--- src/rtl/uart_fifo.sv ---
// Buffered UART with TX/RX FIFOs, optional parity and sticky error flags. TX pops one cycle after a push.
// Writes are dropped when the TX FIFO is full; RX words are dropped (and overrun set) when the RX FIFO is full.
module uart_fifo #(
    parameter int CLK_FREQ      = 48_000_000,
    parameter int BIT_FREQ      = 115_200,
    parameter int DATA_BITS     = 8,
    parameter int PARITY        = 0,
    parameter int TX_DEPTH_LOG2 = 4,
    parameter int RX_DEPTH_LOG2 = 4
) (
    input  logic                 clk,
    input  logic                 rst,
    input  logic [DATA_BITS-1:0] tx_data,
    input  logic                 wr,
    output logic                 tx_full,
    output logic                 tx_empty,
    output logic [DATA_BITS-1:0] rx_data,
    input  logic                 rd,
    output logic                 valid,
    output logic                 line_break,
    output logic                 overrun,
    output logic                 parity_err,
    output logic                 frame_err,
    input  logic                 clr_err,
    input  logic                 rx,
    output logic                 tx
);

    localparam int DIV = CLK_FREQ / BIT_FREQ;
    localparam int CW  = $clog2(DIV);
    localparam int BW  = (DATA_BITS > 1) ? $clog2(DATA_BITS) : 1;
    localparam int TXD = 1 << TX_DEPTH_LOG2;
    localparam int RXD = 1 << RX_DEPTH_LOG2;
    localparam logic [CW-1:0] DIV_LAST  = CW'(DIV - 1);
    localparam logic [CW-1:0] HALF_LAST = CW'(DIV / 2 - 1);
    localparam logic [BW-1:0] BIT_LAST  = BW'(DATA_BITS - 1);

    // ---------------- TX FIFO ----------------
    logic [DATA_BITS-1:0]   txq [TXD];
    logic [TX_DEPTH_LOG2-1:0] txq_wp, txq_rp;
    logic [TX_DEPTH_LOG2:0]   txq_cnt;
    logic                     tx_push, tx_pop;

    assign tx_full = (txq_cnt == (TX_DEPTH_LOG2+1)'(TXD));
    assign tx_push = wr && !tx_full;

    always_ff @(posedge clk) begin
        if (tx_push) txq[txq_wp] <= tx_data;
    end

    always_ff @(posedge clk) begin
        if (rst) begin
            txq_wp  <= '0;
            txq_rp  <= '0;
            txq_cnt <= '0;
        end else begin
            if (tx_push) txq_wp <= txq_wp + 1'b1;
            if (tx_pop)  txq_rp <= txq_rp + 1'b1;
            case ({tx_push, tx_pop})
                2'b10:   txq_cnt <= txq_cnt + 1'b1;
                2'b01:   txq_cnt <= txq_cnt - 1'b1;
                default: txq_cnt <= txq_cnt;
            endcase
        end
    end

    // ---------------- TX engine ----------------
    typedef enum logic [2:0] {T_IDLE, T_START, T_DATA, T_PAR, T_STOP} tx_state_t;
    tx_state_t            tx_state, tx_state_n;
    logic [CW-1:0]        tx_cnt;
    logic [BW-1:0]        tx_bit;
    logic [DATA_BITS-1:0] tx_sh;
    logic                 tx_par, tx_tick, tx_line;

    assign tx_tick  = (tx_cnt == DIV_LAST);
    assign tx       = tx_line;
    assign tx_empty = (txq_cnt == '0) && (tx_state == T_IDLE);

    always_ff @(posedge clk) begin
        if (rst) tx_state <= T_IDLE;
        else     tx_state <= tx_state_n;
    end

    always_comb begin
        tx_state_n = tx_state;
        tx_pop     = 1'b0;
        tx_line    = 1'b1;
        case (tx_state)
            T_IDLE: begin
                if (txq_cnt != '0) begin
                    tx_pop     = 1'b1;
                    tx_state_n = T_START;
                end
            end
            T_START: begin
                tx_line = 1'b0;
                if (tx_tick) tx_state_n = T_DATA;
            end
            T_DATA: begin
                tx_line = tx_sh[0];
                if (tx_tick && tx_bit == BIT_LAST)
                    tx_state_n = (PARITY != 0) ? T_PAR : T_STOP;
            end
            T_PAR: begin
                tx_line = tx_par;
                if (tx_tick) tx_state_n = T_STOP;
            end
            T_STOP: begin
                // Reload straight from STOP so consecutive frames share exactly one stop bit.
                if (tx_tick) begin
                    if (txq_cnt != '0) begin
                        tx_pop     = 1'b1;
                        tx_state_n = T_START;
                    end else begin
                        tx_state_n = T_IDLE;
                    end
                end
            end
            default: tx_state_n = T_IDLE;
        endcase
    end

    always_ff @(posedge clk) begin
        if (rst) begin
            tx_cnt <= '0;
            tx_bit <= '0;
            tx_sh  <= '0;
            tx_par <= 1'b0;
        end else if (tx_pop) begin
            tx_cnt <= '0;
            tx_bit <= '0;
            tx_sh  <= txq[txq_rp];
            tx_par <= (PARITY == 1) ? ~^txq[txq_rp] : ^txq[txq_rp];
        end else if (tx_state != T_IDLE) begin
            if (tx_tick) begin
                tx_cnt <= '0;
                if (tx_state == T_DATA) begin
                    tx_sh  <= tx_sh >> 1;
                    tx_bit <= tx_bit + 1'b1;
                end
            end else begin
                tx_cnt <= tx_cnt + 1'b1;
            end
        end
    end

    // ---------------- RX front end ----------------
    logic [1:0] rx_sync;
    logic       rx_s, rx_prev;

    assign rx_s = rx_sync[1];

    always_ff @(posedge clk) begin
        if (rst) begin
            rx_sync <= 2'b11;
            rx_prev <= 1'b1;
        end else begin
            rx_sync <= {rx_sync[0], rx};
            rx_prev <= rx_s;
        end
    end

    typedef enum logic [2:0] {R_IDLE, R_START, R_DATA, R_PAR, R_STOP, R_BRK} rx_state_t;
    rx_state_t            rx_state, rx_state_n;
    logic [CW-1:0]        rx_cnt;
    logic [BW-1:0]        rx_bit;
    logic [DATA_BITS-1:0] rx_sh;
    logic                 rx_par, rx_tick, rx_push, par_bad, frm_set;

    assign rx_tick    = (rx_cnt == ((rx_state == R_START) ? HALF_LAST : DIV_LAST));
    assign line_break = (rx_state == R_BRK);

    always_ff @(posedge clk) begin
        if (rst) rx_state <= R_IDLE;
        else     rx_state <= rx_state_n;
    end

    always_comb begin
        rx_state_n = rx_state;
        rx_push    = 1'b0;
        par_bad    = 1'b0;
        frm_set    = 1'b0;
        case (rx_state)
            R_IDLE:  if (rx_prev && !rx_s) rx_state_n = R_START;
            R_START: if (rx_tick) rx_state_n = rx_s ? R_IDLE : R_DATA;
            R_DATA: begin
                if (rx_tick && rx_bit == BIT_LAST)
                    rx_state_n = (PARITY != 0) ? R_PAR : R_STOP;
            end
            R_PAR:   if (rx_tick) rx_state_n = R_STOP;
            R_STOP: begin
                if (rx_tick) begin
                    if (rx_s) begin
                        rx_state_n = R_IDLE;
                        rx_push    = 1'b1;
                        par_bad    = (PARITY != 0) &&
                                     (rx_par != ((PARITY == 1) ? ~^rx_sh : ^rx_sh));
                    end else if (rx_sh == '0) begin
                        rx_state_n = R_BRK;
                    end else begin
                        rx_state_n = R_IDLE;
                        frm_set    = 1'b1;
                    end
                end
            end
            R_BRK:   if (rx_s) rx_state_n = R_IDLE;
            default: rx_state_n = R_IDLE;
        endcase
    end

    always_ff @(posedge clk) begin
        if (rst) begin
            rx_cnt <= '0;
            rx_bit <= '0;
            rx_sh  <= '0;
            rx_par <= 1'b0;
        end else begin
            if (rx_state == R_IDLE || rx_state == R_BRK || rx_tick) rx_cnt <= '0;
            else                                                  rx_cnt <= rx_cnt + 1'b1;
            if (rx_state == R_START) rx_bit <= '0;
            if (rx_state == R_DATA && rx_tick) begin
                rx_sh  <= {rx_s, rx_sh[DATA_BITS-1:1]};
                rx_bit <= rx_bit + 1'b1;
            end
            if (rx_state == R_PAR && rx_tick) rx_par <= rx_s;
        end
    end

    // ---------------- RX FIFO ----------------
    logic [DATA_BITS-1:0]     rxq [RXD];
    logic [RX_DEPTH_LOG2-1:0] rxq_wp, rxq_rp;
    logic [RX_DEPTH_LOG2:0]   rxq_cnt;
    logic                     rx_full, rx_pop, rx_acc, ovr_set;

    assign valid   = (rxq_cnt != '0);
    assign rx_full = (rxq_cnt == (RX_DEPTH_LOG2+1)'(RXD));
    assign rx_pop  = rd && valid;
    assign rx_acc  = rx_push && (!rx_full || rx_pop);
    assign ovr_set = rx_push && rx_full && !rx_pop;
    assign rx_data = valid ? rxq[rxq_rp] : '0;

    always_ff @(posedge clk) begin
        if (rx_acc) rxq[rxq_wp] <= rx_sh;
    end

    always_ff @(posedge clk) begin
        if (rst) begin
            rxq_wp  <= '0;
            rxq_rp  <= '0;
            rxq_cnt <= '0;
        end else begin
            if (rx_acc) rxq_wp <= rxq_wp + 1'b1;
            if (rx_pop) rxq_rp <= rxq_rp + 1'b1;
            case ({rx_acc, rx_pop})
                2'b10:   rxq_cnt <= rxq_cnt + 1'b1;
                2'b01:   rxq_cnt <= rxq_cnt - 1'b1;
                default: rxq_cnt <= rxq_cnt;
            endcase
        end
    end

    // Sticky flags: a set event in the same cycle as clr_err wins.
    always_ff @(posedge clk) begin
        if (rst) begin
            overrun    <= 1'b0;
            parity_err <= 1'b0;
            frame_err  <= 1'b0;
        end else begin
            overrun    <= ovr_set | (overrun    & ~clr_err);
            parity_err <= par_bad | (parity_err & ~clr_err);
            frame_err  <= frm_set | (frame_err  & ~clr_err);
        end
    end

endmodule

--- config.mk ---
export PLATFORM = asap7
export DESIGN_NAME = uart_fifo
export DESIGN_NICKNAME = d
export VERILOG_FILES = /design/src/rtl/uart_fifo.sv
export SDC_FILE = /design/constraint.sdc
export NUM_CORES = 1
export LEC_CHECK = 0
export BUFFER_PORTS_ARGS = -buffer_cell BUFx4_ASAP7_75t_R
export CORE_ASPECT_RATIO = 2
export CORE_MARGIN = 1
export CORE_UTILIZATION = 52
export CORNER = BC
export CTS_CLUSTER_DIAMETER = 8
export DETAILED_ROUTE_END_ITERATION = 12
export GPL_TIMING_DRIVEN = 0
export PLACE_DENSITY = 0.73
export SLEW_MARGIN = 15
export SYNTH_ARGS = -nofsm -noshare
export SYNTH_HDL_FRONTEND = slang
export SYNTH_SLANG_ARGS = --single-unit
--- constraint.sdc ---
# times in ps, capacitances in fF
create_clock -name clk -period 285 [get_ports clk]
set_clock_uncertainty 15 [all_clocks]
set_input_delay 57 -clock clk [delete_from_list [all_inputs] [get_ports clk]]
set_output_delay 57 -clock clk [all_outputs]
set_load 5 [all_outputs]
--- asap7_excerpts/config.mk ---
# Some lines of asap7/config.mk
# The design's config.mk overrides what is set with ?=.
export DONT_USE_CELLS          = *x1p*_ASAP7* *xp*_ASAP7*
export DONT_USE_CELLS          += SDF* ICG*
export MIN_ROUTING_LAYER       ?= M2
export MIN_CLK_ROUTING_LAYER   ?= M4
export MAX_ROUTING_LAYER       ?= M7
--- asap7_excerpts/tech.lef ---
# Some lines of asap7/lef/asap7_tech_1x_201209.lef
LAYER M2
  TYPE ROUTING ;
  DIRECTION HORIZONTAL ;
  WIDTH 0.018 ;
  PITCH 0.045 0.036 ;
END M2
LAYER M3
  TYPE ROUTING ;
  DIRECTION VERTICAL ;
  PITCH 0.036 ;
  WIDTH 0.018 ;
END M3
LAYER M4
  TYPE ROUTING ;
  DIRECTION HORIZONTAL ;
  PITCH 0.048 ;
  WIDTH 0.024 ;
END M4
LAYER M5
  TYPE ROUTING ;
  DIRECTION VERTICAL ;
  PITCH 0.048 ;
  WIDTH 0.024 ;
END M5
LAYER M6
  TYPE ROUTING ;
  DIRECTION HORIZONTAL ;
  PITCH 0.064 ;
  WIDTH 0.032 ;
END M6
LAYER M7
  TYPE ROUTING ;
  DIRECTION VERTICAL ;
  PITCH 0.064 ;
  WIDTH 0.032 ;
  TYPE ROUTING ;
  DIRECTION VERTICAL ;
END M7
# Some lines of asap7/lef/asap7sc7p5t_28_R_1x_220121a.lef
SITE asap7sc7p5t
  CLASS CORE ;
  SIZE 0.054 BY 0.270 ;
END asap7sc7p5t
--- asap7_excerpts/setRC.tcl ---
# Some lines of asap7/setRC.tcl
# kohm/um and fF/um, for estimates until the routed wires are extracted.
set_layer_rc -layer M2 -resistance 4.62311E-02 -capacitance 1.84542E-01
set_layer_rc -layer M3 -resistance 3.63251E-02 -capacitance 1.53955E-01
set_layer_rc -layer M4 -resistance 2.03083E-02 -capacitance 1.89434E-01
set_layer_rc -layer M5 -resistance 1.93005E-02 -capacitance 1.71593E-01
set_layer_rc -layer M6 -resistance 1.18619E-02 -capacitance 1.76146E-01
set_layer_rc -layer M7 -resistance 1.25311E-02 -capacitance 1.47030E-01
set_wire_rc -signal -resistance 3.23151E-02 -capacitance 1.73323E-01
set_wire_rc -clock -resistance 5.13971E-02 -capacitance 1.44549E-01
--- asap7_excerpts/cells.lib ---
/* An excerpt, not the whole library; the values are those that the flow read. Cells: for some kinds
   of gate, the type with the most instances after synthesis of the first run. It also covers part
   of the worst setup path after synthesis of the first run. Some of that path's arcs have their
   delay table, with only the index points near the path's slews and loads. Of an arc's conditions,
   only those that set its delay on the path are kept. All files have the units and conditions of
   the first. Other cells, attributes and tables are omitted. */
/* asap7/lib/NLDM/asap7sc7p5t_AO_RVT_FF_nldm_211120.lib.gz */
library (asap7sc7p5t_AO_RVT_FF_nldm_211120) {
  delay_model : table_lookup;
  capacitive_load_unit (1,ff);
  leakage_power_unit : "1pW";
  time_unit : "1ps";
  voltage_unit : "1V";
  nom_temperature : 0;
  nom_voltage : 0.77;
  operating_conditions (PVT_0P77V_0C) {
    process : 1;
    temperature : 0;
    voltage : 0.77;
  }
  cell (AO21x1_ASAP7_75t_R) {
    area : 0.08748;
    leakage_power () {
      value : 82.0151;
    }
    pin (Y) {
      direction : output;
      function : "(A1 * A2) + (B)";
    }
    pin (A1) {
      direction : input;
      capacitance : 0.620008;
    }
    pin (A2) {
      direction : input;
      capacitance : 0.634173;
    }
    pin (B) {
      direction : input;
      capacitance : 0.634463;
    }
  }
}
/* asap7/lib/NLDM/asap7sc7p5t_SIMPLE_RVT_FF_nldm_211120.lib.gz */
library (asap7sc7p5t_SIMPLE_RVT_FF_nldm_250407) {
  lu_table_template (delay_template_7x7) {
    variable_1 : input_net_transition;
    variable_2 : total_output_net_capacitance;
  }
  cell (AND2x2_ASAP7_75t_R) {
    area : 0.08748;
    cell_leakage_power : 91.3895;
    leakage_power () {
      value : 91.3895;
    }
    pin (Y) {
      direction : output;
      function : "(A * B)";
    }
    pin (A) {
      direction : input;
      capacitance : 0.565527;
    }
    pin (B) {
      direction : input;
      capacitance : 0.577011;
    }
  }
  cell (FAx1_ASAP7_75t_R) {
    area : 0.20412;
    pin (CON) {
      direction : output;
      function : "(!A * !B) + (!A * !CI) + (!B * !CI)";
      timing () {
        related_pin : "CI";
        timing_sense : negative_unate;
        timing_type : combinational;
        when : "(!A * B)";
        cell_rise (delay_template_7x7) {
          index_1 ("10, 20");
          index_2 ("1.44, 2.88");
          values ( \
            "18.8075, 26.4331", \
            "21.8717, 29.5052" \
          );
        }
      }
    }
    pin (SN) {
      direction : output;
      function : "(A * B * !CI) + (A * !B * CI) + (!A * B * CI) + (!A * !B * !CI)";
    }
    pin (A) {
      direction : input;
      capacitance : 2.04328;
    }
    pin (B) {
      direction : input;
      capacitance : 2.24198;
    }
    pin (CI) {
      direction : input;
      capacitance : 1.65129;
    }
  }
  cell (NAND2x1_ASAP7_75t_R) {
    area : 0.08748;
    cell_leakage_power : 73.0228;
    leakage_power () {
      value : 73.0228;
    }
    pin (Y) {
      direction : output;
      function : "(!A) + (!B)";
    }
    pin (A) {
      direction : input;
      capacitance : 1.07898;
    }
    pin (B) {
      direction : input;
      capacitance : 1.08055;
    }
  }
  cell (NOR2x1_ASAP7_75t_R) {
    area : 0.08748;
    cell_leakage_power : 45.8729;
    leakage_power () {
      value : 45.8729;
    }
    pin (Y) {
      direction : output;
      function : "(!A * !B)";
    }
    pin (A) {
      direction : input;
      capacitance : 1.08944;
    }
    pin (B) {
      direction : input;
      capacitance : 1.10419;
    }
  }
  cell (OR3x1_ASAP7_75t_R) {
    area : 0.08748;
    pin (Y) {
      direction : output;
      function : "(A) + (B) + (C)";
      timing () {
        related_pin : "C";
        timing_sense : positive_unate;
        timing_type : combinational;
        cell_fall (delay_template_7x7) {
          index_1 ("5, 10");
          index_2 ("1.44, 2.88, 5.76");
          values ( \
            "22.3152, 26.5745, 33.9556", \
            "23.1986, 27.4568, 34.8433" \
          );
        }
      }
    }
    pin (A) {
      direction : input;
      capacitance : 0.653695;
    }
    pin (B) {
      direction : input;
      capacitance : 0.613187;
    }
    pin (C) {
      direction : input;
      capacitance : 0.646268;
    }
  }
  cell (XNOR2x2_ASAP7_75t_R) {
    area : 0.16038;
    pin (Y) {
      direction : output;
      function : "(A * B) + (!A * !B)";
      timing () {
        related_pin : "B";
        timing_sense : negative_unate;
        timing_type : combinational;
        when : "!A";
        cell_fall (delay_template_7x7) {
          index_1 ("5, 10");
          index_2 ("1.44, 2.88, 5.76");
          values ( \
            "24.56, 27.1547, 31.4057", \
            "25.7601, 28.3497, 32.6001" \
          );
        }
      }
    }
    pin (A) {
      direction : input;
      capacitance : 1.08224;
    }
    pin (B) {
      direction : input;
      capacitance : 1.01434;
    }
  }
}
/* asap7/lib/NLDM/asap7sc7p5t_SEQ_RVT_FF_nldm_220123.lib */
library (asap7sc7p5t_SEQ_RVT_FF_nldm_220123) {
  lu_table_template (delay_template_7x7) {
    variable_1 : input_net_transition;
    variable_2 : total_output_net_capacitance;
  }
  cell (DFFHQNx1_ASAP7_75t_R) {
    area : 0.2916;
    leakage_power () {
      value : 150.698;
    }
    pin (QN) {
      direction : output;
      function : "IQN";
      timing () {
        related_pin : "CLK";
        timing_sense : non_unate;
        timing_type : rising_edge;
        cell_fall (delay_template_7x7) {
          index_1 ("5, 10");
          index_2 ("1.44, 2.88, 5.76");
          values ( \
            "35.789, 41.5655, 50.4255", \
            "37.3171, 43.095, 51.954" \
          );
        }
      }
    }
    pin (CLK) {
      direction : input;
      capacitance : 0.52201;
    }
    pin (D) {
      direction : input;
      capacitance : 0.62135;
    }
    ff (IQN,IQNN) {
      clocked_on : "CLK";
      next_state : "!D";
    }
  }
}
# [Word level (Yosys, flattened, before mapping)]
# Memories as Yosys holds them, arrays and structs flattened. A register that Yosys moved wholly into a read port is not among the register bits.
# Index checks and enable logic that the tools add are counted.
[totals] n_memories=2 input_bits=14 out_inout_bits=16 elab_cells=154 ramBits=256 regBits=79
[classes] n_mux=47 n_reduce_logical=37 add_sub_neg=12 n_eq_ne=30 n_bitwise=6
[mem_list] name="rxq" depth=16 width=8 rd=1 rd_clocked_by_memory_dff=1 wr=1 line_no="230" text="logic [DATA_BITS-1:0] rxq [RXD];"
[mem_list] name="txq" depth=16 width=8 rd=1 rd_clocked_by_memory_dff=1 wr=1 line_no="39" text="logic [DATA_BITS-1:0] txq [TXD];"
[ops] cell="$mux W3" count=15
[ops] cell="$mux W8" count=5
[ops] cell="$pmux W5 S2" count=2
[ops] cell="$add A9 B1 Y9 const B" count=2
[ops] cell="$mux W9" count=2
[ops] cell="$ne A2 B2 Y1 const B" count=9
[ops] cell="$pmux W3 S6" count=1
[ops] cell="$add A4 B1 Y4 const B" count=4
[ops] cell="$mux W4" count=4
[ops] cell="$eq A3 B3 Y1 const B" count=5
[ops] cell="$pmux W3 S5" count=1
[ops] cell="$mux W1" count=14
[ops] cell="$eq A3 B2 Y1 const B" count=4
[ops] cell="$reduce_bool A2 Y1" count=6
[ops] cell="$add A5 B1 Y5 const B" count=2
[ops] cell="$eq A5 B5 Y1 const B" count=2
[ops] cell="$logic_and A1 B1 Y1" count=10
[ops] cell="$reduce_bool A5 Y1" count=2
[ops] cell="$sub A5 B1 Y5 const B" count=2
[ops] cell="$eq A9 B9 Y1" count=1
[ops] cell="$eq A9 B9 Y1 const B" count=1
[ops] cell="$logic_not A8 Y1" count=1
[ops] cell="$reduce_xor A8 Y1" count=1
[ops] cell="$add A3 B1 Y3 const B" count=2
[ops] cell="19 further kinds" count=34

# [Depth between registers and ports, before layout]
# Gate-level depths: netlist of the first run.
[depth] word_depth=8 mapped_depth=14 mapped_depth_nobuf=13

# [Least setup slack after synthesis of the first run]
# OpenSTA, ideal clock, no wires.
[synth_timing] path_kind="register to register" from="register rx_cnt[0]" to="register rxq_cnt[3]" stages_incl_launch_ff=13 synth_period_minus_slack_ps=326.1 setup_time_ps=15.4 n_path_buf=1 arrival_ps=295.7 required_ps=254.6 slack_ps=-41.1 cell_sequence="DFFHQNx1 -> OR3x1 -> OR2x6 -> OR3x1 -> OR3x1 -> AND3x1 -> BUFx3 -> FAx1 -> INVx1 -> FAx1 -> OA21x2 -> XNOR2x2 -> NOR2x1"
[synth_between] elab_chain_len=6 word_cells_on_any_way=8 cone_classes="eq/ne (3); mux (3); reduce/logical (2)"
[synth_rtl] item="from (decl)" line_no="165" text="logic [CW-1:0] rx_cnt;"
[synth_rtl] item="from (signal assigned)" line_no="219" text="else rx_cnt <= rx_cnt + 1'b1;"
[synth_rtl] item="$eq A9 B9 Y1 (*)" line_no="170" text="assign rx_tick = (rx_cnt == ((rx_state == R_START) ? HALF_LAST : DIV_LAST));"
[synth_rtl] item="$mux W1 (*)" line_no="192" text="if (rx_tick) begin"
[synth_rtl] item="$mux W1 (*)" line_no="183" text="case (rx_state)"
[synth_rtl] item="$logic_and A1 B1 Y1 (*)" line_no="238" text="assign rx_acc = rx_push && (!rx_full || rx_pop);"
[synth_rtl] item="$eq A2 B1 Y1 or $eq A2 B2 Y1 (tied branches)" line_no="254" text="case ({rx_acc, rx_pop})"
[synth_rtl] item="$pmux W5 S2 or $reduce_bool A2 Y1 (tied branches)"
[synth_rtl] item="to (signal assigned)" line_no="255" text="2'b10: rxq_cnt <= rxq_cnt + 1'b1;"
[synth_rtl] item="to (signal assigned)" line_no="256" text="2'b01: rxq_cnt <= rxq_cnt - 1'b1;"
[synth_rtl] item="to (signal assigned)" line_no="257" text="default: rxq_cnt <= rxq_cnt;"
[synth_rtl] item="to (decl)" line_no="232" text="logic [RX_DEPTH_LOG2:0] rxq_cnt;"
# Mark *: on every way between the ends. The rest lies on a longest branch, timed or not.
# A chain may end at the register's enable or synchronous reset.

# [The excerpt's cells in the synthesized netlist of the first run]
[synth_cells_by_type] lib_cell="DFFHQNx1" count=343 area_um2=100.019
[synth_cells_by_type] lib_cell="AO21x1" count=205 area_um2=17.933
[synth_cells_by_type] lib_cell="AND2x2" count=197 area_um2=17.234
[synth_cells_by_type] lib_cell="NOR2x1" count=160 area_um2=13.997
[synth_cells_by_type] lib_cell="NAND2x1" count=158 area_um2=13.822
[synth_cells_by_type] lib_cell="OR3x1" count=64 area_um2=5.599
[synth_cells_by_type] lib_cell="XNOR2x2" count=17 area_um2=2.726
[synth_cells_by_type] lib_cell="FAx1" count=4 area_um2=0.816
[synth_cells_by_type] lib_cell="types not in the excerpt (26)" count=660 area_um2=61.484
[synth_cells_by_type] lib_cell="all cells" count=1808 area_um2=233.630

# [Cell delays on the worst setup path before layout of the first run]
# OpenSTA, ideal clock, no wires.
[synth_path_start] path_kind="register to register" launch_clock_arrival_ps=0.0
[synth_path_arcs] lib_cell="DFFHQNx1" pins="CLK to QN" edge_in_out="rise to fall" input_slew_ps=0.0 fanout=4 load_cap_fF=3.43 arc_delay_ps=41.7 out_arrival_ps=41.7
[synth_path_arcs] lib_cell="OR3x1" pins="A to Y" edge_in_out="fall to fall" input_slew_ps=27.3 fanout=3 load_cap_fF=2.84 arc_delay_ps=30.5 out_arrival_ps=72.2
[synth_path_arcs] lib_cell="OR2x6" pins="B to Y" edge_in_out="fall to fall" input_slew_ps=19.1 fanout=5 load_cap_fF=4.10 arc_delay_ps=22.5 out_arrival_ps=94.7
[synth_path_arcs] lib_cell="OR3x1" pins="C to Y" edge_in_out="fall to fall" input_slew_ps=9.3 fanout=4 load_cap_fF=2.90 arc_delay_ps=27.4 out_arrival_ps=122.1
[synth_path_arcs] lib_cell="OR3x1" pins="B to Y" edge_in_out="fall to fall" input_slew_ps=19.1 fanout=3 load_cap_fF=2.27 arc_delay_ps=27.3 out_arrival_ps=149.4
[synth_path_arcs] lib_cell="AND3x1" pins="C to Y" edge_in_out="fall to fall" input_slew_ps=16.1 fanout=1 load_cap_fF=0.69 arc_delay_ps=14.8 out_arrival_ps=164.2
[synth_path_arcs] lib_cell="BUFx3" pins="A to Y" edge_in_out="fall to fall" input_slew_ps=6.2 fanout=7 load_cap_fF=7.91 arc_delay_ps=18.7 out_arrival_ps=182.9
[synth_path_arcs] lib_cell="FAx1" pins="CI to CON" edge_in_out="fall to rise" input_slew_ps=16.2 fanout=3 load_cap_fF=1.93 arc_delay_ps=23.3 out_arrival_ps=206.2
[synth_path_arcs] lib_cell="INVx1" pins="A to Y" edge_in_out="rise to fall" input_slew_ps=38.1 fanout=1 load_cap_fF=1.65 arc_delay_ps=13.6 out_arrival_ps=219.8
[synth_path_arcs] lib_cell="FAx1" pins="CI to CON" edge_in_out="fall to rise" input_slew_ps=16.7 fanout=2 load_cap_fF=1.69 arc_delay_ps=22.2 out_arrival_ps=241.9
[synth_path_arcs] lib_cell="OA21x2" pins="A1 to Y" edge_in_out="rise to rise" input_slew_ps=35.6 fanout=1 load_cap_fF=1.01 arc_delay_ps=22.6 out_arrival_ps=264.5
[synth_path_arcs] lib_cell="XNOR2x2" pins="B to Y" edge_in_out="rise to fall" input_slew_ps=8.2 fanout=1 load_cap_fF=1.10 arc_delay_ps=24.7 out_arrival_ps=289.2
[synth_path_arcs] lib_cell="NOR2x1" pins="B to Y" edge_in_out="fall to rise" input_slew_ps=8.0 fanout=1 load_cap_fF=0.62 arc_delay_ps=6.5 out_arrival_ps=295.7
[synth_capture] arrival_ps=295.7 required_ps=254.6 slack_ps=-41.1

==> qor_table.md, run 1 <==
| Parameter | This run | Unit |
|---|---|---|
| Starting density of the core | 52.6 | % |
| Total global routing overflow | 0 | - |
| Max-slew violations | 0 | - |
| First-pass GRT wire length | 7720 | um |
| Half-perimeter wire length of the detailed placement result | 3970 | um |
| Sinks on Clock Net | 343 | - |
| Tightest Hold Check Type | input port to register | - |
| Most numerous cell types in the synthesized netlist | 343 x DFFHQNx1_ASAP7_75t_R, 205 x AO21x1_ASAP7_75t_R, 197 x AND2x2_ASAP7_75t_R, 160 x NOR2x1_ASAP7_75t_R, 158 x NAND2x1_ASAP7_75t_R | - |
| Area leader, netlist | DFFHQNx1_ASAP7_75t_R | - |
| Arrival @ worst endpoint | 271 | ps |
| Tmin final | 343 | ps |
| Average detailed-routed wire length per instance | 2.41 | um |
| Tightest Pin Transition | 71.1 | ps |
| Reg2Reg Capture Point | rxq[0][5] | - |
| Avg Vias per Cell | 7.19 | - |
| Pin count of the biggest net entering global routing | 29 | - |
| Crit Path Class | register to primary output | - |
| Worst-case clock buffer depth | 3 | - |
| Last element of the critical path | rx_data[5] | - |
| DR WL M4 | 211 | um |
| Area Growth Syn to Fin | 13.5 | % |
| Starting DRC count in detailed routing | 357 | - |
| Startpoint of the worst register-to-register path | rx_cnt[2] | - |
| Power per unit of standard cell area | 23700 | nW/um^2 |
| Std-Cell Core Area | 444 | um^2 |
| Fraction of layout instances using a drive strength above 1 | 35.9 | % |
| Root Driver | BUFx8_ASAP7_75t_R | - |
| #FFs+latches synth | 343 | - |
| IO Port Bufs | 29 | - |
| Most frequently used cell type in the post-synthesis netlist | DFFHQNx1_ASAP7_75t_R | - |
| Vias in the first global route | 14500 | - |
| Number of H-tree levels | 1 | - |
| Gp weighted congestion | 0.634 | - |
| Residual DRC count | 0 | - |
| Maximum fanout along the worst path | 6 | - |
| Synth async-reset ratio | 0 | % |
| Number of placement rows | 110 | - |
| Number of ports placed on the die boundary | 30 | - |
| Unique masters post-synth | 34 | - |
| Setup repair after global routing missed its margin | true | - |
| CTS tree | built | - |
| Status | finished with violations | - |
| Element type at the critical path start | register | - |
| Clock transition at path regs | 18 | ps |
| Endpoints failing setup | 101 | - |
| Leading post-synthesis cells by cell area | DFFHQNx1_ASAP7_75t_R 43%, AO21x1_ASAP7_75t_R 7.7%, AND2x2_ASAP7_75t_R 7.4%, NOR2x1_ASAP7_75t_R 6.0%, NAND2x1_ASAP7_75t_R 5.9% | - |
| Required @ worst endpoint | 213 | ps |
| Synth Cell Area | 234 | um^2 |
| Total power consumption of the routed design | 6.28 | mW |
| Net count reported at finish | 1946 | - |
| Number of clock buffers inserted by TritonCTS | 17 | - |
| Seq/Total Area, Yosys | 42.8 | % |
| Area taken by multi-input logic gates | 125 | um^2 |
| Violated checks | setup timing | - |
| CP endpoint kind | primary output | - |
| Logic depth of the worst register-to-register path | 12 | - |
| Sequential cell area in the final layout | 100 | um^2 |
| Post-placement worst setup slack | -52.5 | ps |
| Number of hold violations in the final report | 0 | - |
| Final Routed Wirelength | 5190 | um |
| Post-route M2 wirelength | 1500 | um |
| Worst reg2reg setup slack | -18 | ps |
| Worst slew margin relative to its limit | 77.8 | % |
| Synth Area per Inst | 0.129 | um^2 |
| Max Clk Rate | 2.92 | GHz |
| Max-cap violations | 0 | - |
| M3 wire len | 3160 | um |
| Horizontal die dimension | 17.0 | um |
| Peak supply drop | 16.1 | mV |
| Post-detailed-route count of antenna-violating nets | 0 | - |
| Layout fillers | 2318 | - |
| Area of the die | 543 | um^2 |
| Static power due to leakage | 196 | nW |
| Via count of the routed design | 15500 | - |
| Vertical die dimension | 32.0 | um |
| Diodes inserted | 0 | - |
| Yosys Warn Count | 1 | - |
| Post-Syn Nets | 1826 | - |
| Fin worst setup slack | -57.6 | ps |
| Post-route setup TNS | -1001 | ps |
| Portion of synthesized cell area occupied by the leading cell type | 42.8 | % |
| Cells after Synth | 1808 | - |
| DR pass1 iterations | 4 | - |
| Period Utilization, post-route | 120 | % |
| Dominant register cell in the synthesized netlist | DFFHQNx1_ASAP7_75t_R | - |
| Worst-skew pair later-pin latency | 69 | ps |
| Tot GR Track Use | 11.3 | % |
-- report_power, final --
group / switching [mW] / total [mW] / internal, mW / leakage [nW]
Combinational: 1.21 / 2.67 / 1.46 / 142
Sequential: 0.161 / 2.36 / 2.20 / 47.2
Clock: 0.637 / 1.24 / 0.606 / 6.39
-- how the worst min path moves through the flow --
stage	start	end	slack, ps	cells after the start
global route	rx	rx_sync[0]	3	3
finish	rx	rx_sync[0]	6	3
global placement	rx_sync[0]	rx_sync[1]	15	1
CTS	rx	rx_sync[0]	4	3
floorplan	rx_sync[0]	rx_sync[1]	15	1
detailed placement	rx_sync[0]	rx_sync[1]	16	1
-- timing repair --
action                                  in CTS  in global routing
hold buffers                                10                  0
setup buffers                               28                 26
gates resized for setup                    120                 89
endpoints found under the setup margin     169                133
cloned                                       8                  4
hold endpoints to repair                    52                  0
pin swaps                                   38                 34
-- layout make-up --
type	count	share of cell area, %
Multi-Input combinational cell	1224	47.2
Clock buffer	23	2.27
Timing Repair Buffer	105	3.95
Inverter	124	2.07
Tap cell	220	2.42
Clock inverter	5	0.357
Sequential cell	343	37.7
Buffer	113	3.96
-- critical path: stages, from the launching register on --
cell,delay (ps)
DFFHQNx2_ASAP7_75t_R,54
BUFx6f_ASAP7_75t_R,22
BUFx12f_ASAP7_75t_R,15
NAND2x1_ASAP7_75t_R,7
OA211x2_ASAP7_75t_R,25
OR3x1_ASAP7_75t_R,26
AND3x1_ASAP7_75t_R,17
OA21x2_ASAP7_75t_R,18
BUFx6f_ASAP7_75t_R,14
-- cells in the final DEF, fill, tap and decap left out, drive strengths merged, types with 2 or more instances in the layout --
cell	count
AND2	197
AND3	62
AND4	7
AND5	3
AO21	205
AO22	28
AO221	2
AOI21	91
AOI22	4
BUF	241
CKINVDC	2
DFFHQN	343
FA	4
INV	127
NAND2	158
NOR2	166
OA21	67
OA211	89
OAI21	9
OAI22	3
OR2	21
OR3	66
OR4	7
OR5	3
XNOR2	17
XOR2	12
-- flip-flops by register name (all words and copies together), names as in the netlist, 2 cells and up, named ones only --
name and cells:
rxq 128, txq 128, rx_cnt 9, tx_cnt 9
rx_sh 8, tx_sh 8, rxq_cnt 5, txq_cnt 5
rxq_rp 4, rxq_wp 4, txq_rp 4, txq_wp 4
rx_bit 3, rx_state 3, tx_bit 3, tx_state 3
rx_sync 2
-- kinds of logic after synthesis --
| kind of cell | Yosys count | synth area share (%) |
|---|---|---|
| flip-flops | 343 | 42.8 |
| AND/OR/NAND/NOR | 691 | 26.4 |
| AO/OA/AOI/OAI | 500 | 22.3 |
| buffers and inverters | 241 | 6.15 |
| adder cells (fa/ha/maj) | 4 | 0.349 |
| XOR/XNOR | 29 | 1.99 |
-- per-layer routing --
metal / global-route usage (%) / part of all wire (%)
M2: 18.5 / 29
M3: 29.1 / 61
M4: 1.10 / 4.1
M5: 4.71 / 5.7
M6: 0 / 0
M7: 0.223 / 0.37
-- per-stage QoR --
stage | hold slack [ps] | cells | cell area (um^2) | util (%)
after global routing | 2.61 | 2157 | 265 | 59.7
final | 5.78 | 2157 | 265 | 59.7
after global placement | 15.5 | 2057 | 243 | 54.8
after CTS | 3.82 | 2129 | 258 | 58.2
after floorplan | 15.4 | 1808 | 234 | -
after detailed placement | 15.9 | 2057 | 243 | 54.8
Note: power is estimated with default switching activity, not from simulation.
==> run 2: changes to the inputs <==
RECOVER_POWER = 100   (was unset)
==> run 2 against run 1 <==
Net effect:
- the flow still finishes with violations (setup timing)
- first-iteration DRC count fell by 6.7%
- sequential cell count stayed put
- worst hold slack gained 0.41 ps
- non-clock buffer count stayed put
- critical path depth unchanged
- register-to-register slack worse by 5 ps
- die area stayed put
- utilization decreased by 0.079 points
- via count decreased by 0.27%
- sequential share of layout area barely moved
- combinational power barely moved
- critical endpoint unchanged
- largest cell class unchanged
==> qor_table.md, run 2 (synthesis gave the netlist of run 1 again) <==
| Parameter | This run | Unit |
|---|---|---|
| Starting DRC count in detailed routing | 333 | - |
| Int Pwr | 4.26 | mW |
| Required @ worst endpoint | 213 | ps |
| Area after detailed placement | 243 | um^2 |
| Tightest Hold Check Type | input port to register | - |
| Switching share of power | 32.0 | % |
| Number of placement rows | 110 | - |
| Maximum fanout along the worst path | 6 | - |
| Avg Vias per Cell | 7.17 | - |
| Total instance count after detailed placement | 2057 | - |
| Power per unit of standard cell area | 23700 | nW/um^2 |
| Vertical die dimension | 32.0 | um |
| Vias in the first global route | 14500 | - |
| CTS tree | built | - |
| Tot GR Track Use | 11.3 | % |
| Net count reported at finish | 1946 | - |
| Number of clock buffers inserted by TritonCTS | 17 | - |
| Clock transition at path regs | 19 | ps |
| Crit Path Class | register to primary output | - |
| Worst reg2reg setup slack | -22 | ps |
| Sinks on Clock Net | 343 | - |
| Reg2Reg Capture Point | rxq[0][5] | - |
| Tmin final | 344 | ps |
| Worst-skew pair later-pin latency | 68 | ps |
| Switching power summed over all nets | 2.00 | mW |
| Element type at the critical path start | register | - |
| End point of the worst hold path | rx_sync[0] | - |
| Peak supply drop | 16.1 | mV |
| Period Utilization, post-route | 121 | % |
| IO Port Bufs | 29 | - |
| Layout fillers | 2325 | - |
| Static power due to leakage | 195 | nW |
| Average detailed-routed wire length per instance | 2.40 | um |
| Setup repair after global routing missed its margin | true | - |
| Area Growth Syn to Fin | 13.4 | % |
| Logic depth of the worst register-to-register path | 12 | - |
| Final Routed Wirelength | 5190 | um |
| Gp weighted congestion | 0.634 | - |
| Worst slew margin relative to its limit | 77.7 | % |
| Post-route M2 wirelength | 1500 | um |
| Violated checks | setup timing | - |
| DR pass1 iterations | 4 | - |
| Startpoint of the worst register-to-register path | rx_cnt[2] | - |
| Max-slew violations | 0 | - |
| Count of placed standard cells in the final layout, fillers left out | 2157 | - |
| Worst-case clock buffer depth | 3 | - |
| Status | finished with violations | - |
| Launch point of the worst hold path | rx | - |
| Number of ports placed on the die boundary | 30 | - |
| Pin count of the biggest net entering global routing | 29 | - |
| Proportion of power drawn by the clock network | 19.8 | % |
| Post-route cell area | 265 | um^2 |
| Endpoints failing setup | 123 | - |
| Total global routing overflow | 0 | - |
| Arrival @ worst endpoint | 272 | ps |
| Residual DRC count | 0 | - |
| Total power consumption of the routed design | 6.27 | mW |
| Number of hold violations in the final report | 0 | - |
| M3 wire len | 3160 | um |
| Top Registers | rxq: 128 flops, txq: 128 flops | - |
| DR WL M4 | 212 | um |
| Tightest Pin Transition | 71.4 | ps |
| Area of the die | 543 | um^2 |
| Portion of total power attributed to sequential cells | 37.7 | % |
| Max-cap violations | 0 | - |
| Max Clk Rate | 2.91 | GHz |
| Std-Cell Core Area | 444 | um^2 |
| First-pass GRT wire length | 7720 | um |
| Highest-count cells in the layout ignoring fill and taps | 339 x DFFHQNx1_ASAP7_75t_R, 205 x AO21x1_ASAP7_75t_R, 158 x NOR2x1_ASAP7_75t_R | - |
| Commonest non-fill, non-tap cell in the layout | DFFHQNx1_ASAP7_75t_R | - |
| CP endpoint kind | primary output | - |
| Post-detailed-route count of antenna-violating nets | 0 | - |
| Diodes inserted | 0 | - |
| Fraction of layout instances using a drive strength above 1 | 35.8 | % |
| Starting density of the core | 52.6 | % |
| Via count of the routed design | 15500 | - |
| Root Driver | BUFx8_ASAP7_75t_R | - |
| Number of H-tree levels | 1 | - |
| Fin worst setup slack | -59.2 | ps |
| Half-perimeter wire length of the detailed placement result | 3970 | um |
| Combinational cell fraction of total power | 42.4 | % |
| Horizontal die dimension | 17.0 | um |
| Depth of the worst hold-timing path | 3 | - |
## run 2: metal layers
layer | up-vias | part of all wire (%) | GRT usage, %
M3 | 588 | 61 | 29.1
M6 | 6 | 0 | 0
M4 | 126 | 4.1 | 1.10
M2 | 8513 | 29 | 18.5
M1 | 6228 | - | -
M5 | 6 | 5.8 | 4.71
M7 | - | 0.33 | 0.223
## run 2: critical path, stage by stage (launching register included)
cell and delay (ps):
DFFHQNx2_ASAP7_75t_R 54, BUFx6f_ASAP7_75t_R 22, BUFx12f_ASAP7_75t_R 15, NAND2x1_ASAP7_75t_R 7
OA211x2_ASAP7_75t_R 25, OR3x1_ASAP7_75t_R 26, AND3x1_ASAP7_75t_R 17, OA21x2_ASAP7_75t_R 18
BUFx6f_ASAP7_75t_R 14
## run 2: power by group through the flow
stage	Clock (mW)	Sequential, mW	Combinational [mW]
final	1.24	2.37	2.66
after global routing	1.30	2.38	2.74
after CTS	1.25	2.37	2.64
after detailed placement	0	2.44	2.45
after global placement	0	2.44	2.43
after floorplan	0	2.42	2.07
## run 2: cell type report
cell class | count | area (um^2) | share of cell area (%)
multi-input cells | 1224 | 125 | 47.3
flip-flops and latches | 343 | 100 | 37.8
plain buffers | 113 | 10.4 | 3.93
repair buffers | 105 | 10.4 | 3.91
well taps | 220 | 6.42 | 2.42
clock buffers | 23 | 6.02 | 2.27
inverters | 124 | 5.50 | 2.07
clock inverters | 5 | 0.948 | 0.358
## run 2: worst max-delay path by stage
stage	start	end	slack, ps	depth (start not counted)
after detailed placement	rx_cnt[0]	rxq_cnt[3]	-52	12
after floorplan	rx_cnt[0]	rxq_cnt[3]	-36	12
final	register	rx_data[5]	-59	8
after global routing	register	rx_data[5]	-61	8
after global placement	rx_cnt[0]	rxq_cnt[3]	-46	12
after CTS	register	rx_data[4]	-53	8
## run 2: stage by stage
step | worst slack (ps) | util (%) | hold slack, ps | TNS [ps]
after global placement | -45.6 | 54.8 | 15.5 | -1715
after detailed placement | -52.5 | 54.8 | 15.9 | -2028
final | -59.2 | 59.6 | 6.19 | -1617
after floorplan | -36.4 | - | 15.4 | -96.5
after global routing | -61.1 | 59.6 | 2.61 | -2643
after CTS | -53.1 | 58.2 | 3.82 | -562
## run 2: timing repair
item                                    4_1_cts  5_1_grt
resized for setup                           120       89
hold buffers                                 10        0
pin swaps                                    38       34
endpoints found under the setup margin      169      133
setup buffers                                28       26
endpoints found under the hold margin        52        0
gates cloned                                  8        4
==> run 3: changes to the inputs <==
CORE_UTILIZATION = 57   (was 52)
PLACE_DENSITY = 0.79   (was 0.73)
==> run 3 against run 2 <==
Net effect:
- the flow still finishes with violations (setup timing)
- final cell count decreased by 0.51%
- via count increased by 3.1%
- first-iteration DRC count decreased by 17%
- count of clock-buffer cells in the layout unchanged
- cell area increased by 0.19%
- maximum frequency increased by 0.10%
- routed wire length increased by 1.3%
- setup slack improved by 0.36 ps
- register-to-register slack got worse by 14 ps
- sequential cell count unchanged
- critical path depth unchanged
- worst hold slack got worse by 0.78 ps
==> qor_table.md, run 3 (synthesis gave the netlist of run 1 again) <==
| Parameter | This run | Unit |
|---|---|---|
| Status | finished with violations | - |
| Violated checks | setup timing | - |
| Half-perimeter wire length of the detailed placement result | 3880 | um |
| Area Growth Syn to Fin | 13.6 | % |
| Area of the die | 500 | um^2 |
| Vertical die dimension | 30.6 | um |
| Highest-count cells in the layout ignoring fill and taps | 337 x DFFHQNx1_ASAP7_75t_R, 205 x AO21x1_ASAP7_75t_R, 160 x NOR2x1_ASAP7_75t_R | - |
| Fraction of layout instances using a drive strength above 1 | 35.2 | % |
| Fraction of M2 tracks used by global routing | 21.6 | % |
| Setup repair after global routing missed its margin | true | - |
| Gp weighted congestion | 0.603 | - |
| Power per unit of standard cell area | 24100 | nW/um^2 |
| Required @ worst endpoint | 213 | ps |
| Starting density of the core | 57.8 | % |
| Tot GR Track Use | 12.6 | % |
| Average detailed-routed wire length per instance | 2.45 | um |
| CP endpoint kind | primary output | - |
| Global-route layer with the greatest usage | M3 | - |
| Number of ports placed on the die boundary | 30 | - |
| Max-slew violations | 0 | - |
| Utilization of the core after routing | 65.7 | % |
| Arrival @ worst endpoint | 272 | ps |
| Peak supply drop | 10.7 | mV |
| Number of placement rows | 105 | - |
| Proportion of power drawn by the clock network | 20.4 | % |
| Root Driver | BUFx8_ASAP7_75t_R | - |
| CTS tree | built | - |
| Clock transition at path regs | 20 | ps |
| Switching power summed over all nets | 2.05 | mW |
| Worst slew margin relative to its limit | 76.9 | % |
| Residual DRC count | 0 | - |
| Area after detailed placement | 243 | um^2 |
| Fin worst setup slack | -58.9 | ps |
| Final Routed Wirelength | 5260 | um |
| Startpoint of the worst register-to-register path | rx_state[2] | - |
| Element type at the critical path start | register | - |
| Number of H-tree levels | 1 | - |
| Combinational cell fraction of total power | 42.6 | % |
| Number of hold violations in the final report | 0 | - |
| Int Pwr | 4.34 | mW |
| Number of clock buffers inserted by TritonCTS | 17 | - |
| Total instance count after detailed placement | 2047 | - |
| Diodes inserted | 0 | - |
| IO Port Bufs | 29 | - |
| Sinks on Clock Net | 343 | - |
| Post-route M2 wirelength | 1560 | um |
| Launch point of the worst hold path | tx_data[5] | - |
| Crit Path Class | register to primary output | - |
| Layout fillers | 2031 | - |
| Pin count of the biggest net entering global routing | 30 | - |
| Tightest Hold Check Type | input port to register | - |
| Net count reported at finish | 1943 | - |
| Vias in the first global route | 15100 | - |
| Worst-case clock buffer depth | 3 | - |
| Total power consumption of the routed design | 6.39 | mW |
| Total global routing overflow | 0 | - |
| Post-route setup TNS | -2747 | ps |
| Minimum hold slack | 5.41 | ps |
| M4 track demand over resource in global routing | 1.32 | % |
| Switching share of power | 32.1 | % |
| DR WL M4 | 282 | um |
| DR pass1 iterations | 4 | - |
| Fraction of M3 tracks used by global routing | 32.5 | % |
| Count of placed standard cells in the final layout, fillers left out | 2146 | - |
| Std-Cell Core Area | 404 | um^2 |
| Post-detailed-route count of antenna-violating nets | 0 | - |
| Horizontal die dimension | 16.3 | um |
| Max Clk Rate | 2.91 | GHz |
| Portion of total power attributed to sequential cells | 37.1 | % |
| Via count of the routed design | 16000 | - |
| Maximum fanout along the worst path | 6 | - |
| Starting DRC count in detailed routing | 278 | - |
| First-pass GRT wire length | 7930 | um |
| M3 wire len | 3170 | um |
| Static power due to leakage | 196 | nW |
| Tmin final | 344 | ps |
| Avg Vias per Cell | 7.43 | - |
| Top Registers | rxq: 128 flops, txq: 128 flops | - |
| Period Utilization, post-route | 121 | % |
| Endpoints failing setup | 141 | - |
| Tightest Pin Transition | 74.0 | ps |
| Commonest non-fill, non-tap cell in the layout | DFFHQNx1_ASAP7_75t_R | - |
| Worst-skew pair later-pin latency | 69 | ps |
| Post-route cell area | 265 | um^2 |
| Post-placement worst setup slack | -54.4 | ps |
| Max-cap violations | 0 | - |
run 3: cell count changes in the layout (fill, tap and decap cells not counted), moves of 3 or more:
cell                 before  now
AND2x2_ASAP7_75t_R      128  112
AND2x4_ASAP7_75t_R       69   85
BUFx12f_ASAP7_75t_R       5    8
BUFx4f_ASAP7_75t_R       11    6
INVx1_ASAP7_75t_R       119  122
INVx2_ASAP7_75t_R         5    2
NAND2x1_ASAP7_75t_R     138  145
NAND2x2_ASAP7_75t_R      20   13
run 3: timing repair:
action	in CTS	in global routing
gates resized for setup	123	94
hold buffers	9	1
setup endpoints to repair	166	139
pin swaps	39	40
setup buffers	27	28
cloned	9	1
endpoints found under the hold margin	46	4
run 3: area by class of cell:
class	count	area, um^2	area share, %
repair buffers	104	10.5	3.94
multi-input cells	1224	125	47.3
clock inverters	7	1.14	0.429
plain buffers	111	10.5	3.94
clock buffers	23	6.23	2.35
inverters	124	5.45	2.05
well taps	210	6.12	2.31
flip-flops and latches	343	100	37.7
run 3: routing by layer:
| metal | vias to the layer above | share of wire, % |
|---|---|---|
| M1 | 6224 | - |
| M2 | 8860 | 30 |
| M3 | 744 | 60 |
| M4 | 122 | 5.4 |
| M5 | 0 | 4.6 |
| M6 | 0 | 0 |
| M7 | - | 0 |
run 3: power by group through the flow:
| stage | Combinational [mW] | Clock (mW) | Sequential, mW |
|---|---|---|---|
| after floorplan | 2.07 | 0 | 2.42 |
| after global placement | 2.43 | 0 | 2.44 |
| after detailed placement | 2.45 | 0 | 2.44 |
| after CTS | 2.68 | 1.30 | 2.37 |
| after global routing | 2.80 | 1.34 | 2.38 |
| final | 2.72 | 1.30 | 2.37 |
run 3: critical path, stage by stage (launching register included):
cell                  delay [ps]
DFFHQNx2_ASAP7_75t_R          55
BUFx6f_ASAP7_75t_R            23
BUFx12f_ASAP7_75t_R           16
NAND2x1_ASAP7_75t_R            6
OA211x2_ASAP7_75t_R           27
OR3x1_ASAP7_75t_R             23
AND3x1_ASAP7_75t_R            14
OA21x2_ASAP7_75t_R            18
BUFx6f_ASAP7_75t_R            14
run 3: final timing paths:
path                 to  slack (ps)  cells past startpoint
max          rx_data[1]         -59                      8
min           txq[4][5]           5                      3
max reg2reg   rxq[7][4]         -36                     11
min reg2reg  rx_sync[1]          13                      1
